[config.mk]
export PLATFORM = asap7
export DESIGN_NAME = target_setter_flat
export DESIGN_NICKNAME = d
export VERILOG_FILES = /design/src/rtl/bottling_pkg.sv /design/src/rtl/target_setter_if.sv /design/src/rtl/btn_debounce.sv /design/src/rtl/target_setter.sv /design/src/flat_wrapper.sv
export SDC_FILE = /design/constraint.sdc
export NUM_CORES = 1
export LEC_CHECK = 0
export BUFFER_PORTS_ARGS = -buffer_cell BUFx2_ASAP7_75t_R
export CORE_UTILIZATION = 46
export CORNER = WC
export CTS_CLUSTER_SIZE = 8
export DETAILED_ROUTE_END_ITERATION = 10
export PLACE_DENSITY = 0.78
export RECOVER_POWER = 100
export SLEW_MARGIN = 20
export SYNTH_ARGS = -nofsm -noshare
export SYNTH_HDL_FRONTEND = slang
export SYNTH_SLANG_ARGS = --single-unit
export TNS_END_PERCENT = 20
[constraint.sdc]
# times in ps, capacitances in fF
create_clock -name clk_1khz -period 1130 [get_ports clk_1khz]
set_clock_uncertainty 15 [all_clocks]
set_input_delay 226 -clock clk_1khz [delete_from_list [all_inputs] [get_ports clk_1khz]]
set_output_delay 226 -clock clk_1khz [all_outputs]
set_load 2 [all_outputs]
[src/rtl/bottling_pkg.sv]
// ============================================================================
//  bottling_pkg
//  Shared constants, state encoding and BCD helpers for the bottling controller.
//  Rev 1.0  initial release
// ============================================================================
`default_nettype none

package bottling_pkg;

  localparam int NUM_DIGITS = 5;
  localparam logic [3:0] BCD_MAX = 4'd9;

  localparam logic [2:0] POS_P1 = 3'd0;
  localparam logic [2:0] POS_P2 = 3'd1;
  localparam logic [2:0] POS_P3 = 3'd2;
  localparam logic [2:0] POS_B1 = 3'd3;
  localparam logic [2:0] POS_B2 = 3'd4;

  localparam logic [1:0] ST_IDLE   = 2'd0;
  localparam logic [1:0] ST_EDIT   = 2'd1;
  localparam logic [1:0] ST_REJECT = 2'd2;
  localparam logic [1:0] ST_ARMED  = 2'd3;

  function automatic logic [3:0] bcd_inc(input logic [3:0] d);
    return (d >= BCD_MAX) ? 4'd0 : d + 4'd1;
  endfunction

  function automatic logic [2:0] pos_inc(input logic [2:0] p);
    return (p >= POS_B2) ? POS_P1 : p + 3'd1;
  endfunction

endpackage

`default_nettype wire

[src/rtl/target_setter_if.sv]
// ============================================================================
//  target_setter_if
//  Front-panel keys in, target digits / cursor / status out.
//  Rev 1.0  initial release
// ============================================================================
`default_nettype none

interface target_setter_if;
  logic       btn_inc;
  logic       btn_next;
  logic       btn_start;
  logic       edit_en;
  logic [3:0] target_pills1;
  logic [3:0] target_pills2;
  logic [3:0] target_pills3;
  logic [3:0] target_bottles1;
  logic [3:0] target_bottles2;
  logic [2:0] position;
  logic [4:0] flicker_mask;
  logic       start_pulse;
  logic       cfg_error;

  modport slave (
    input  btn_inc, btn_next, btn_start, edit_en,
    output target_pills1, target_pills2, target_pills3,
           target_bottles1, target_bottles2,
           position, flicker_mask, start_pulse, cfg_error
  );

  modport master (
    output btn_inc, btn_next, btn_start, edit_en,
    input  target_pills1, target_pills2, target_pills3,
           target_bottles1, target_bottles2,
           position, flicker_mask, start_pulse, cfg_error
  );
endinterface

`default_nettype wire

[src/rtl/btn_debounce.sv]
// ============================================================================
//  btn_debounce
//  Stability-counter debouncer; emits a one-cycle pulse on each debounced press.
//  Rev 1.0  initial release
// ============================================================================
`default_nettype none

module btn_debounce #(
  parameter int DEBOUNCE_MS = 20
) (
  input  wire  clk,
  input  wire  rst,
  input  wire  raw,
  output logic level,
  output logic press
);

  localparam int             c_cw    = $clog2(DEBOUNCE_MS + 1);
  localparam logic [c_cw-1:0] c_limit = c_cw'(DEBOUNCE_MS - 1);

  logic [c_cw-1:0] r_cnt;
  logic            r_level;
  logic            r_press;

  // Any sample agreeing with the current level restarts the stability window.
  always_ff @(posedge clk or posedge rst) begin
    if (rst) begin
      r_cnt   <= '0;
      r_level <= 1'b0;
      r_press <= 1'b0;
    end else begin
      r_press <= 1'b0;
      if (raw == r_level) begin
        r_cnt <= '0;
      end else if (r_cnt == c_limit) begin
        r_cnt   <= '0;
        r_level <= raw;
        r_press <= raw;
      end else begin
        r_cnt <= r_cnt + c_cw'(1);
      end
    end
  end

  assign level = r_level;
  assign press = r_press;

endmodule

`default_nettype wire

[src/rtl/target_setter.sv]
// ============================================================================
//  target_setter
//  SETTING-phase key sequencer: edits five BCD target digits and issues start.
//  Optional auto-repeat on the increment key: TARGET_SETTER_AUTOREPEAT_EN.
//  Rev 1.0  initial release
// ============================================================================
`default_nettype none

module target_setter
  import bottling_pkg::*;
#(
  parameter int DEBOUNCE_MS = 20,
  parameter int HOLD_MS     = 500,
  parameter int REPEAT_MS   = 125
) (
  input wire            clk_1khz,
  input wire            switch_clr,
  target_setter_if.slave bus
);

  logic w_inc_level, w_inc_press;
  logic w_next_level, w_next_press;
  logic w_start_level, w_start_press;

  btn_debounce #(.DEBOUNCE_MS(DEBOUNCE_MS)) u_db_inc (
    .clk(clk_1khz), .rst(switch_clr), .raw(bus.btn_inc),
    .level(w_inc_level), .press(w_inc_press));
  btn_debounce #(.DEBOUNCE_MS(DEBOUNCE_MS)) u_db_next (
    .clk(clk_1khz), .rst(switch_clr), .raw(bus.btn_next),
    .level(w_next_level), .press(w_next_press));
  btn_debounce #(.DEBOUNCE_MS(DEBOUNCE_MS)) u_db_start (
    .clk(clk_1khz), .rst(switch_clr), .raw(bus.btn_start),
    .level(w_start_level), .press(w_start_press));

  logic [1:0] r_state, w_state_next;
  logic [3:0] r_digit [NUM_DIGITS];
  logic [3:0] w_digit_next [NUM_DIGITS];
  logic [2:0] r_pos, w_pos_next;
  logic [4:0] r_mask, w_mask_next;
  logic       r_err, w_err_next;
  logic       r_sp, w_sp_next;
  logic       w_inc_evt;

`ifdef TARGET_SETTER_AUTOREPEAT_EN
  localparam int              c_rw     = $clog2(((HOLD_MS > REPEAT_MS) ? HOLD_MS : REPEAT_MS) + 1);
  localparam logic [c_rw-1:0] c_hold   = c_rw'(HOLD_MS);
  localparam logic [c_rw-1:0] c_repeat = c_rw'(REPEAT_MS);

  logic [c_rw-1:0] r_rep_cnt;
  logic            r_rep_first;
  logic            w_rep_fire;
  logic            w_unused_levels;

  assign w_rep_fire = w_inc_level && !w_inc_press &&
                      (r_rep_cnt == (r_rep_first ? c_hold : c_repeat));

  // Counts cycles since the press or the previous repeat while the key stays down.
  always_ff @(posedge clk_1khz or posedge switch_clr) begin
    if (switch_clr) begin
      r_rep_cnt   <= '0;
      r_rep_first <= 1'b1;
    end else if (w_inc_press) begin
      r_rep_cnt   <= c_rw'(1);
      r_rep_first <= 1'b1;
    end else if (!w_inc_level) begin
      r_rep_cnt   <= '0;
      r_rep_first <= 1'b1;
    end else if (w_rep_fire) begin
      r_rep_cnt   <= c_rw'(1);
      r_rep_first <= 1'b0;
    end else begin
      r_rep_cnt <= r_rep_cnt + c_rw'(1);
    end
  end

  assign w_inc_evt       = w_inc_press || (w_rep_fire && (r_state == ST_EDIT));
  assign w_unused_levels = w_next_level ^ w_start_level;
`else
  localparam int c_unused_timing = HOLD_MS + REPEAT_MS;
  logic          w_unused_levels;

  assign w_inc_evt       = w_inc_press;
  assign w_unused_levels = w_inc_level ^ w_next_level ^ w_start_level;
`endif

  // Priority start > next > inc: lower-priority events are masked out.
  logic w_ev_start, w_ev_next, w_ev_inc, w_valid, w_active;
  assign w_ev_start = w_start_press;
  assign w_ev_next  = w_next_press && !w_start_press;
  assign w_ev_inc   = w_inc_evt && !w_next_press && !w_start_press;
  assign w_valid    = ({r_digit[POS_P3], r_digit[POS_P2], r_digit[POS_P1]} != 12'd0) &&
                      ({r_digit[POS_B2], r_digit[POS_B1]} != 8'd0);
  assign w_active   = bus.edit_en && ((r_state == ST_EDIT) || (r_state == ST_REJECT));

  always_ff @(posedge clk_1khz or posedge switch_clr) begin
    if (switch_clr) r_state <= ST_IDLE;
    else            r_state <= w_state_next;
  end

  always_comb begin
    w_state_next = r_state;
    case (r_state)
      ST_IDLE:   if (bus.edit_en) w_state_next = ST_EDIT;
      ST_EDIT, ST_REJECT: begin
        if (!bus.edit_en)              w_state_next = ST_IDLE;
        else if (w_ev_start)           w_state_next = w_valid ? ST_ARMED : ST_REJECT;
        else if (w_ev_next || w_ev_inc) w_state_next = ST_EDIT;
      end
      ST_ARMED:  if (!bus.edit_en) w_state_next = ST_IDLE;
      default:   w_state_next = ST_IDLE;
    endcase
  end

  always_comb begin
    for (int i = 0; i < NUM_DIGITS; i++) w_digit_next[i] = r_digit[i];
    w_pos_next = r_pos;
    w_err_next = r_err;
    w_sp_next  = 1'b0;
    if (w_active) begin
      if (w_ev_start) begin
        w_sp_next  = w_valid;
        w_err_next = !w_valid;
      end else if (w_ev_next) begin
        w_pos_next = pos_inc(r_pos);
        w_err_next = 1'b0;
      end else if (w_ev_inc) begin
        for (int i = 0; i < NUM_DIGITS; i++)
          if (r_pos == 3'(i)) w_digit_next[i] = bcd_inc(r_digit[i]);
        w_err_next = 1'b0;
      end
    end else if (w_state_next == ST_IDLE) begin
      w_err_next = 1'b0;
    end
    case (w_state_next)
      ST_EDIT:   w_mask_next = 5'(1) << w_pos_next;
      ST_REJECT: w_mask_next = 5'b11111;
      default:   w_mask_next = 5'b00000;
    endcase
  end

  always_ff @(posedge clk_1khz or posedge switch_clr) begin
    if (switch_clr) begin
      for (int i = 0; i < NUM_DIGITS; i++) r_digit[i] <= 4'd0;
      r_pos  <= POS_P1;
      r_mask <= 5'b00000;
      r_err  <= 1'b0;
      r_sp   <= 1'b0;
    end else begin
      for (int i = 0; i < NUM_DIGITS; i++) r_digit[i] <= w_digit_next[i];
      r_pos  <= w_pos_next;
      r_mask <= w_mask_next;
      r_err  <= w_err_next;
      r_sp   <= w_sp_next;
    end
  end

  assign bus.target_pills1   = r_digit[POS_P1];
  assign bus.target_pills2   = r_digit[POS_P2];
  assign bus.target_pills3   = r_digit[POS_P3];
  assign bus.target_bottles1 = r_digit[POS_B1];
  assign bus.target_bottles2 = r_digit[POS_B2];
  assign bus.position        = r_pos;
  assign bus.flicker_mask    = r_mask;
  assign bus.start_pulse     = r_sp;
  assign bus.cfg_error       = r_err;

endmodule

`default_nettype wire
[src/flat_wrapper.sv]
// flat-port wrapper written by rule: the top's interface ports become plain ports
module target_setter_flat import bottling_pkg::*;
#(
  parameter int DEBOUNCE_MS = 20,
  parameter int HOLD_MS     = 500,
  parameter int REPEAT_MS   = 125
)
  (clk_1khz, switch_clr, bus_btn_inc, bus_btn_next, bus_btn_start, bus_edit_en, bus_target_pills1, bus_target_pills2, bus_target_pills3, bus_target_bottles1, bus_target_bottles2, bus_position, bus_flicker_mask, bus_start_pulse, bus_cfg_error);
  target_setter_if bus_i ();
  input wire clk_1khz;
  input wire switch_clr;
  input wire logic [$bits(bus_i.btn_inc)-1:0] bus_btn_inc;
  input wire logic [$bits(bus_i.btn_next)-1:0] bus_btn_next;
  input wire logic [$bits(bus_i.btn_start)-1:0] bus_btn_start;
  input wire logic [$bits(bus_i.edit_en)-1:0] bus_edit_en;
  output wire logic [$bits(bus_i.target_pills1)-1:0] bus_target_pills1;
  output wire logic [$bits(bus_i.target_pills2)-1:0] bus_target_pills2;
  output wire logic [$bits(bus_i.target_pills3)-1:0] bus_target_pills3;
  output wire logic [$bits(bus_i.target_bottles1)-1:0] bus_target_bottles1;
  output wire logic [$bits(bus_i.target_bottles2)-1:0] bus_target_bottles2;
  output wire logic [$bits(bus_i.position)-1:0] bus_position;
  output wire logic [$bits(bus_i.flicker_mask)-1:0] bus_flicker_mask;
  output wire logic [$bits(bus_i.start_pulse)-1:0] bus_start_pulse;
  output wire logic [$bits(bus_i.cfg_error)-1:0] bus_cfg_error;
  assign bus_i.btn_inc = bus_btn_inc;
  assign bus_i.btn_next = bus_btn_next;
  assign bus_i.btn_start = bus_btn_start;
  assign bus_i.edit_en = bus_edit_en;
  assign bus_target_pills1 = bus_i.target_pills1;
  assign bus_target_pills2 = bus_i.target_pills2;
  assign bus_target_pills3 = bus_i.target_pills3;
  assign bus_target_bottles1 = bus_i.target_bottles1;
  assign bus_target_bottles2 = bus_i.target_bottles2;
  assign bus_position = bus_i.position;
  assign bus_flicker_mask = bus_i.flicker_mask;
  assign bus_start_pulse = bus_i.start_pulse;
  assign bus_cfg_error = bus_i.cfg_error;
  target_setter #(.DEBOUNCE_MS(DEBOUNCE_MS), .HOLD_MS(HOLD_MS), .REPEAT_MS(REPEAT_MS)) u_core (.clk_1khz(clk_1khz), .switch_clr(switch_clr), .bus(bus_i));
endmodule
==> run_results.csv, run 1 <==
group,metric,value,unit
status,status,"complete, no violations",
timing,maxSlewHeadroom,0.0217,
global_routing,grt_pass1_vias,2943,
timing,drv_slew,0,
synthesis,yosysSeqAreaShare,0.442,
floorplanning,row_count,36,
timing,max_freq,1420,MHz
floorplanning,io_pins,36,
synthesis,synth_warnings,1,
route,drt_iter0_drc,101,
power,leakagePower,560,nW
synthesis,synth_ff_type,"DFFASRHQNx1",
worst_setup_path,end_kind,"output port",
global_routing,grt_pass1_wl,1330,µm
global_routing,overflow,0,
power,vdd_drop_max,0.473,mV
synthesis,synth_top_area_share,0.442,
global_routing,grt_max_degree,32,
route,wl,789,µm
floorplanning,core,96.1,µm²
worst_setup_path,critPathLaunchType,"flip-flop",
final_layout,fin_nets,404,
synthesis,synthArstFlopShare,1.00,
final_layout,drive_gt1_frac,0.293,
worst_setup_path,worstPathRequired,889,ps
worst_setup_path,crit_family,"buffers and inverters",
worst_setup_path,max_stage_delay,175,ps
timing,finalSetupViolCount,0,
worst_hold_path,min_to,"u_core.bus.target_bottles2[3]",
final_layout,n_antenna_cell,0,
worst_hold_path,holdPathStages,1,
route,final_antenna_net_count,0,
clocking,cts_made_buffers,5,
worst_setup_path,r2r_slack,578,ps
worst_setup_path,worst-path-buf-inv,2,
route,vias_per_cell,6.77,
clocking,cts_tree,"built",
timing,fin_tns_setup,0,ps
timing,hold_violations,0,
synthesis,syn_area,45.4,µm²
floorplanning,dieArea,142,µm²
clocking,clk_pin_slew_worst_paths,71,ps
placed_design,gp_congestion,0.585,
run,drv_cap,0,
timing,period_minus_slack,707,ps
route,routedWlPerCell,1.68,µm
clocking,cts.sinks,53,
synthesis,synth_area_leaders,"DFFASRHQNx1, AND2x2, INVx1",
clocking,cts_resized,0,
synthesis,synth_cell_types,40,
worst_setup_path,worstPathArrival,466,ps
synthesis,synth-seq-cells,53,
timing,tightest_slew,313,ps
worst_setup_path,path_class,"reg -> out",
synthesis,yosysTopAreaCell,"DFFASRHQNx1",
clocking,cts_root_buf,"BUFx2",
route,dr.pass1.iters,4,
clocking,postCtsSetupBuffers,0,
clocking,cts_buffer_depth,2,
clocking,htree_num_levels,2,
worst_hold_path,min_from,"u_core.bus.target_bottles2[3]",
timing,grt_setup_unrepaired,"false",
final_layout,syn_to_final_growth,13.6,%
placed_design,hpwl,584,µm
worst_hold_path,hp-class,"reg -> reg",
worst_setup_path,cp_max_fo,18,
floorplanning,start_util,0.473,
worst_setup_path,cp_cell_sequence,"INVx1, BUFx2",
worst_setup_path,r2r-end,"u_core.bus.target_bottles2[3]",
floorplanning,die_y,11.9,µm
clocking,clkLatencyLatePin,87,ps
timing,layout_setup_ws,423,ps
global_routing,grt_use_total,0.0708,
floorplanning,die_x,11.9,µm
route,via_count,3191,
worst_setup_path,cp_slowest_cell,"DFFASRHQNx1",
worst_setup_path,reg2reg_from,"u_core.bus.position[2]",
worst_setup_path,r2r_cells,4,
placed_design,pre_cts_slack,539,ps
route,drc_errors,0,
clocking,postCtsHoldBufs,0,
timing,period_share,0.625,
power,power_density,1020,mW/mm²
placed_design,port_buffers,35,
synthesis,postSynthAreaPerCell,0.143,µm²
synthesis,synth_cells,317,
[through the flow]
step,cells,power [mW],utilization,hold slack [ps],instance area [µm²]
2_1_floorplan,369,0.0327,-,79.8,47.7
3_3_place_gp,463,0.0334,0.531,87.3,51.0
3_5_place_dp,463,0.0335,0.531,87.8,51.0
4_1_cts,471,0.0531,0.538,85.9,51.7
5_1_grt,471,0.0548,0.537,89.4,51.6
6_report,471,0.0525,0.537,87.2,51.6
[worst max path at each step]
stage | depth (start not counted) | end | startpoint
3_3_place_gp | 2 | bus_position[2] | u_core.bus.position[2]
6_report | 2 | bus_position[2] | u_core.bus.position[2]
4_1_cts | 2 | bus_position[2] | u_core.bus.position[2]
2_1_floorplan | 6 | u_core.bus.target_pills1[1] | bus_edit_en
3_5_place_dp | 2 | bus_position[2] | u_core.bus.position[2]
5_1_grt | 2 | bus_position[2] | u_core.bus.position[2]
[placed cells by master, fill, tap and decap left out, types with 2 or more instances in the layout]
cell type	synthesis	final
DFFASRHQNx1	53	53
TIEHIx1	1	53
INVx1	48	51
BUFx2	7	42
AND2x2	25	25
NOR2x1	16	16
AND3x1	15	15
OA21x2	15	15
AO21x1	14	14
AND5x1	13	13
NAND2x1	13	13
AND4x1	11	11
OR4x1	8	9
OR3x1	8	8
XNOR2x2	6	6
OR2x2	5	5
AOI21x1	5	5
AO32x1	5	5
XOR2x2	4	4
OR5x1	4	4
AO31x2	4	4
OR5x2	4	4
AO22x2	3	3
OAI21x1	3	3
AOI211x1	3	3
AO22x1	2	2
AND4x2	2	2
OA31x2	2	2
[sequential cells by signal (all words and copies together) (netlist names), 2 cells and up]
name / count
u_core.bus.target_pills1: 4
u_core.bus.target_bottles1: 4
u_core.u_db_next.r_cnt: 5
u_core.r_state: 2
u_core.bus.target_pills2: 4
u_core.bus.target_bottles2: 4
u_core.bus.flicker_mask: 5
u_core.bus.target_pills3: 4
u_core.u_db_start.r_cnt: 5
u_core.u_db_inc.r_cnt: 5
u_core.bus.position: 3
[Yosys cell counts, types with 2 or more instances]
master and n:
OR3x1 8, BUFx6f 5, OAI21x1 3, AND4x2 2, AND3x1 15, AND2x2 25
AND5x1 13, DFFASRHQNx1 53, INVx2 3, AOI21x1 5, AO21x1 14, AO22x1 2
AO32x1 5, NOR2x1 16, OA31x2 2, XNOR2x2 6, AND4x1 11, XOR2x2 4
INVx1 48, OR5x1 4, OA21x2 15, AOI211x1 3, AO31x2 4, BUFx2 7
AO22x2 3, OR5x2 4, NAND2x1 13, OR4x1 8, OR2x2 5
[routing by layer]
layer | vias to the layer above | global-route usage | wire length [µm]
M5 | 0 | 0.0217 | 29
M4 | 29 | 0.0247 | 80
M6 | 0 | 0 | 0
M2 | 1764 | 0.166 | 295
M3 | 184 | 0.137 | 383
M1 | 1214 | - | -
M7 | - | 0 | 0
[power breakdown]
part / internal (mW) / leakage (nW) / total, mW / switching, mW
registers: 0.0260 / 102 / 0.0272 / 0.00114
logic: 0.00186 / 448 / 0.00544 / 0.00313
clock network: 0.00690 / 10.0 / 0.0199 / 0.0129
total: 0.0348 / 560 / 0.0525 / 0.0172
[area by class of cell]
cell class / instances / area [µm²]
Clock buffer: 7 / 0.612
Clock inverter: 1 / 0.0729
Fill cell: 491 / 44.5
Inverter: 51 / 2.23
Multi-Input combinational cell: 198 / 21.5
Sequential cell: 53 / 20.1
Tap cell: 72 / 2.10
Tie cell: 53 / 2.32
Timing Repair Buffer: 36 / 2.62
[kinds of logic (layout without fill, tap and decap cells)]
| family | count (synthesis) | count (layout) | share of synthesized area |
|---|---|---|---|
| xor gates and xnor gates | 11 | 11 | 0.0392 |
| DFF | 53 | 53 | 0.442 |
| AOI/OAI and AO/OA | 62 | 62 | 0.172 |
| buffers and inverters | 65 | 95 | 0.0819 |
| other | 1 | 53 | 0.000963 |
| and+or+nand+nor | 125 | 125 | 0.264 |
No activity file was read; power rests on OpenSTA's default activity.
==> inputs of run 2 (changes only) <==
--- a/config.mk
+++ b/config.mk
@@ -5,12 +5,13 @@
 export SDC_FILE = /design/constraint.sdc
 export NUM_CORES = 1
 export LEC_CHECK = 0
+export ABC_AREA = 1
 export BUFFER_PORTS_ARGS = -buffer_cell BUFx2_ASAP7_75t_R
 export CORE_UTILIZATION = 46
 export CORNER = WC
 export CTS_CLUSTER_SIZE = 8
 export DETAILED_ROUTE_END_ITERATION = 10
-export PLACE_DENSITY = 0.78
+export PLACE_DENSITY = 0.8
 export RECOVER_POWER = 100
 export SLEW_MARGIN = 20
 export SYNTH_ARGS = -nofsm -noshare
==> constraint.sdc (replaced) <==
# times in ps, capacitances in fF
create_clock -name clk_1khz -period 573 [get_ports clk_1khz]
set_clock_uncertainty 15 [all_clocks]
set_input_delay 114.6 -clock clk_1khz [delete_from_list [all_inputs] [get_ports clk_1khz]]
set_output_delay 114.6 -clock clk_1khz [all_outputs]
set_load 2 [all_outputs]
==> run 2 against run 1 <==
  * Die area fell by 1.2%
  * Sequential power is 98% higher
  * Worst hold slack got worse by 57 ps
  * Core utilization grew 0.72 points
  * Worst setup slack got worse by 350 ps
  * Total power is 96% higher
  * Via count down 8.2%
  * Critical endpoint is now u_core.bus.target_bottles2[1]
  * Highest routed layer unchanged
==> run_results.csv, run 2 <==
group,metric,value,unit
route,final_antenna_net_count,0,
power,leakagePower,556,nW
global_routing,grt_pass1_wl,1190,µm
synthesis,postSynthAreaPerCell,0.134,µm²
synthesis,synth_cells,335,
route,dr.pass1.iters,3,
worst_setup_path,worstPathRequired,620,ps
final_layout,final_cells,501,
worst_setup_path,path_class,"reg -> reg",
clocking,cts_buffer_depth,2,
route,routedWlPerCell,1.37,µm
global_routing,grt_use_total,0.0636,
placed_design,port_buffers,35,
clocking,clkLatencyLatePin,88,ps
timing,max_freq,2000,MHz
timing,fin_tns_setup,0,ps
final_layout,final_util,0.544,
placed_design,pre_cts_slack,101,ps
synthesis,yosysTopAreaCell,"DFFASRHQNx1",
floorplanning,die_y,11.9,µm
timing,layout_setup_ws,73.0,ps
power,power_frac_seq,0.522,
clocking,cts_tree,"built",
worst_setup_path,max_stage_delay,126,ps
worst_setup_path,cp_cell_sequence,"INVx1, NOR2x2, INVx1, AND4x2, NAND2x2, NOR2x1, AO21x1",
synthesis,synth_common_cells,"INVx1, DFFASRHQNx1, NAND2x1, NOR2x1, AO21x1",
global_routing,grt_max_degree,31,
final_layout,syn_to_final_growth,16.2,%
final_layout,fin_nets,434,
worst_setup_path,cp_max_fo,8,
power,p_int,0.0688,mW
global_routing,grtUsagem3,0.137,
placed_design,hpwl,556,µm
route,drt_iter0_drc,47,
worst_setup_path,end_kind,"flip-flop",
global_routing,overflow,0,
final_layout,drive_gt1_frac,0.175,
power,power_density,1980,mW/mm²
placed_design,gp_congestion,0.524,
floorplanning,core,95.5,µm²
run,drv_cap,0,
power,combPwrFrac,0.096,
timing,hold_violations,0,
synthesis,syn_area,44.8,µm²
route,drc_errors,0,
power,switching_share,0.327,
clocking,cts_resized,0,
synthesis,synth_cell_types,24,
global_routing,top_usage_layer,"M2",
clocking,clk_pin_slew_worst_paths,66,ps
worst_setup_path,critPathLaunchType,"flip-flop",
route,wl,684,µm
synthesis,yosysSeqAreaShare,0.449,
floorplanning,row_count,36,
clocking,cts_made_buffers,5,
timing,hold_ws,30.4,ps
clocking,cts_root_buf,"BUFx2",
synthesis,yosysMostFrequentCell,"INVx1",
timing,period_share,0.873,
worst_setup_path,cp_common_cell,"INVx1",
timing,finalSetupViolCount,0,
final_layout,final_cell_mix,"INVx1, DFFASRHQNx1, TIEHIx1",
placed_design,dp_cells,493,
route,via_count,2928,
synthesis,synth_ff_type,"DFFASRHQNx1",
power,p_sw,0.0336,mW
global_routing,use_m2,0.137,
timing,maxSlewHeadroom,0.0574,
clocking,htree_num_levels,2,
worst_hold_path,hp-class,"in -> reg",
synthesis,synth_warnings,1,
power,vdd_drop_max,0.941,mV
timing,tightest_slew,302,ps
clocking,cts.sinks,53,
status,status,"complete, no violations",
floorplanning,start_util,0.469,
global_routing,grt_pass1_vias,2797,
clocking,postCtsHoldBufs,0,
route,vias_per_cell,5.84,
timing,drv_slew,0,
final_layout,final_common_cell,"INVx1",
worst_setup_path,worst-path-buf-inv,2,
worst_setup_path,cp_slowest_cell,"DFFASRHQNx1",
synthesis,synth-seq-cells,53,
synthesis,synthArstFlopShare,1.00,
clocking,postCtsSetupBuffers,0,
synthesis,synth_area_leaders,"DFFASRHQNx1, NAND2x1, NOR2x1",
timing,grt_setup_unrepaired,"false",
synthesis,synth_top_area_share,0.449,
worst_setup_path,crit_family,"simple AND/OR/NAND/NOR gates",
floorplanning,io_pins,36,
worst_setup_path,worstPathArrival,547,ps
floorplanning,dieArea,141,µm²
final_layout,n_antenna_cell,0,
floorplanning,die_x,11.9,µm
global_routing,grt.m4_usage,0.0180,
power,p_clk_frac,0.381,
timing,period_minus_slack,500,ps
run 2: cell types whose count changed in the layout (fill, tap and decap cells not counted), sizes merged, moves of 8 or more:
cell and change:
AO21 +15, AND2 -8, NAND2 +31, AND4 -9, AND5 -13, OR4 -9, NAND3 +14, OA21 -9
OR5 -8, NOR2 +22, INV +17, OAI21 +21
run 2: power by group through the flow:
stage / sequential, mW / combinational, mW / clock (mW)
floorplan: 0.0555 / 0.00819 / 0
global placement: 0.0555 / 0.00986 / 0
detailed placement: 0.0556 / 0.0100 / 0
CTS: 0.0538 / 0.0100 / 0.0398
global route: 0.0539 / 0.0107 / 0.0420
finish: 0.0538 / 0.00992 / 0.0393
run 2: per-stage QoR:
| stage | area, µm² | total power, mW |
|---|---|---|
| 5_1_grt | 52.0 | 0.107 |
| 6_report | 52.0 | 0.103 |
| 3_5_place_dp | 51.5 | 0.0656 |
| 3_3_place_gp | 51.5 | 0.0654 |
| 2_1_floorplan | 47.0 | 0.0637 |
| 4_1_cts | 52.2 | 0.104 |
run 2: cell type report:
| type | instances | area (µm²) |
|---|---|---|
| fillers | 493 | 43.5 |
| multi-input cells | 211 | 21.2 |
| flip-flops and latches | 53 | 20.1 |
| inverters | 68 | 3.02 |
| repair buffers | 36 | 2.62 |
| tie cells | 53 | 2.32 |
| well taps | 72 | 2.10 |
| clock buffers | 7 | 0.612 |
| clock inverters | 1 | 0.0729 |
run 2: logic make-up (layout without fill, tap and decap cells):
family          count (synthesis)  after routing  share of synthesized area
other cells                     1             53                   0.000977
compound gates                 69             69                      0.160
buf+inv                        70            112                     0.0762
flops                          53             53                      0.449
simple gates                  138            138                      0.300
xor+xnor                        4              4                     0.0143
run 2: final timing paths:
check	startpoint	to	slack (ps)	cells past startpoint
max reg2reg	u_core.u_db_start.press	u_core.bus.target_bottles2[1]	73	7
min	bus_btn_next	u_core.u_db_next.press	30	2
min reg2reg	u_core.u_db_start.r_cnt[1]	u_core.u_db_start.r_cnt[1]	85	2
max	u_core.u_db_start.press	u_core.bus.target_bottles2[1]	73	7
min in group asynchronous	switch_clr	u_core.bus.cfg_error	82	2
max in group asynchronous	switch_clr	u_core.bus.position[0]	241	3
run 2: per-layer routing:
layer | part of all wire | wire [µm]
M5 | 0.032 | 22
M6 | 0 | 0
M2 | 0.36 | 249
M3 | 0.53 | 364
M4 | 0.070 | 48
M7 | 0 | 0
==> inputs of run 3 (changes only) <==
--- a/config.mk
+++ b/config.mk
@@ -7,6 +7,7 @@
 export LEC_CHECK = 0
 export ABC_AREA = 1
 export BUFFER_PORTS_ARGS = -buffer_cell BUFx2_ASAP7_75t_R
+export CORE_ASPECT_RATIO = 1.25
 export CORE_UTILIZATION = 46
 export CORNER = WC
 export CTS_CLUSTER_SIZE = 8
==> run 3 against run 2 <==
  * Core utilization increased by 0.90 points
  * The flow now finishes with violations (max-slew violations)
  * Design area increased by 0.53%
  * First-iteration DRC count decreased by 8.5%
  * Register-to-register slack about the same
  * Worst setup slack got worse by 1.3 ps
  * Highest routed layer unchanged
  * Via count decreased by 0.14%
  * Worst hold slack improved by 8.1 ps
  * Sequential power about the same
  * Critical path depth unchanged
  * Flip-flop and latch count unchanged
  * Routed wire length increased by 1.3%
==> run_results.csv, run 3 (same netlist as run 2, synthesis figures left out) <==
group,metric,value,unit
status,status,"finished, violations left",
status,violations,"max-slew violations",
final_layout,fin_nets,434,
route,drc_errors,0,
worst_setup_path,cp_max_fo,8,
worst_setup_path,worstPathArrival,543,ps
power,vdd_drop_max,1.21,mV
run,drv_cap,0,
route,routedWlPerCell,1.36,µm
worst_setup_path,worstPathRequired,615,ps
timing,maxSlewHeadroom,-0.272,
clocking,clkLatencyLatePin,85,ps
global_routing,grt_use_total,0.0630,
power,leakagePower,557,nW
clocking,cts_root_buf,"BUFx4",
timing,fin_tns_setup,0,ps
final_layout,final_cell_mix,"INVx1, DFFASRHQNx1, TIEHIx1",
worst_hold_path,holdPathStages,2,
clocking,cts_resized,0,
timing,tightest_slew,407,ps
global_routing,grt_pass1_vias,2854,
final_layout,multiInputGateArea,21.1,µm²
floorplanning,die_x,10.8,µm
clocking,postCtsSetupBuffers,0,
placed_design,gp_congestion,0.618,
global_routing,grt_pass1_wl,1170,µm
timing,hold_violations,0,
worst_setup_path,r2r_slack,72,ps
clocking,postCtsHoldBufs,0,
worst_setup_path,r2r-end,"u_core.bus.target_bottles2[1]",
timing,finalSetupViolCount,0,
timing,period_minus_slack,501,ps
placed_design,port_buffers,35,
route,vias_per_cell,5.74,
route,m2_length,240,µm
worst_setup_path,r2r_cells,7,
floorplanning,start_util,0.474,
placed_design,hpwl,555,µm
final_layout,drive_gt1_frac,0.172,
route,via_count,2924,
route,drt_iter0_drc,43,
clocking,htree_num_levels,2,
final_layout,final_util,0.553,
route,wl_m3,376,µm
timing,grt_setup_unrepaired,"false",
global_routing,overflow,0,
timing,drv_slew,32,
global_routing,grt_max_degree,32,
final_layout,final_common_cell,"INVx1",
final_layout,regArea,20.1,µm²
timing,max_freq,1990,MHz
floorplanning,row_count,40,
route,wl,693,µm
final_layout,fillers,518,
clocking,cts_tree,"built",
floorplanning,io_pins,36,
floorplanning,die_y,13.0,µm
route,wl_m4,55,µm
clocking,cts_made_buffers,5,
route,dr.pass1.iters,3,
worst_setup_path,critPathLaunchType,"flip-flop",
clocking,cts.sinks,53,
worst_setup_path,path_class,"reg -> reg",
final_layout,n_antenna_cell,0,
floorplanning,dieArea,141,µm²
worst_setup_path,end_kind,"flip-flop",
worst_hold_path,hp-class,"in -> reg",
worst_hold_path,min_from,"bus_btn_start",
route,final_antenna_net_count,0,
power,power_density,2070,mW/mm²
clocking,cts_buffer_depth,2,
final_layout,syn_to_final_growth,16.8,%
worst_hold_path,min_to,"u_core.u_db_start.press",
timing,period_share,0.875,
floorplanning,core,94.5,µm²
clocking,clk_pin_slew_worst_paths,41,ps
worst_setup_path,reg2reg_from,"u_core.u_db_start.press",
[run 3: cell types whose count changed in the layout (fill, tap and decap cells not counted)]
cell	before	now
NOR2x1	37	38
NOR2x2	1	0
NAND2x2	1	0
BUFx4	0	5
NAND2x1	43	44
BUFx2	42	37
INVx2	0	1
INVx1	67	66
[run 3: through the flow]
stage,total power [mW],cell area (µm²),cells,hold slack [ps],setup WS (ps)
after floorplan,0.0637,47.0,387,83.7,145
after global placement,0.0655,51.8,501,87.1,109
after detailed placement,0.0656,51.8,501,87.5,101
after CTS,0.109,52.6,509,37.2,108
after global routing,0.112,52.3,509,33.4,57.4
final,0.108,52.3,509,38.5,71.7
[run 3: report_power, final]
group          internal (mW)  switching (mW)
registers             0.0526         0.00115
logic                0.00266         0.00686
clock network         0.0189          0.0255
[run 3: how the worst max path moves through the flow]
| stage | from | to | slack (ps) |
|---|---|---|---|
| 2_1_floorplan | u_core.u_db_start.press | u_core.bus.target_bottles2[1] | 145 |
| 3_3_place_gp | bus_edit_en | u_core.bus.target_pills3[0] | 109 |
| 3_5_place_dp | bus_edit_en | u_core.bus.target_pills1[0] | 101 |
| 4_1_cts | u_core.r_state[1] | u_core.bus.target_pills1[2] | 108 |
| 5_1_grt | u_core.u_db_start.press | u_core.bus.target_bottles2[1] | 57 |
| 6_report | u_core.u_db_start.press | u_core.bus.target_bottles2[1] | 72 |
[run 3: routing by layer]
layer	part of all wire	track usage	vias to the layer above
M7	0	0	-
M5	0.029	0.0200	0
M2	0.35	0.123	1607
M4	0.079	0.0211	26
M3	0.54	0.142	110
M6	0	0	0
M1	-	-	1181
[run 3: layout make-up]
cell class              instances  area share
inverters                      68      0.0580
clock buffers                   7      0.0145
flip-flops and latches         53       0.384
tie cells                      53      0.0443
multi-input cells             211       0.403
clock inverters                 1     0.00139
well taps                      80      0.0446
repair buffers                 36      0.0502
[run 3: critical path, stage by stage, from the launching register on]
cell and delay [ps]:
DFFASRHQNx1 118, INVx1 51, NOR2x1 65, INVx2 56, AND4x2 65, NAND2x1 46, NOR2x1 25, AO21x1 29
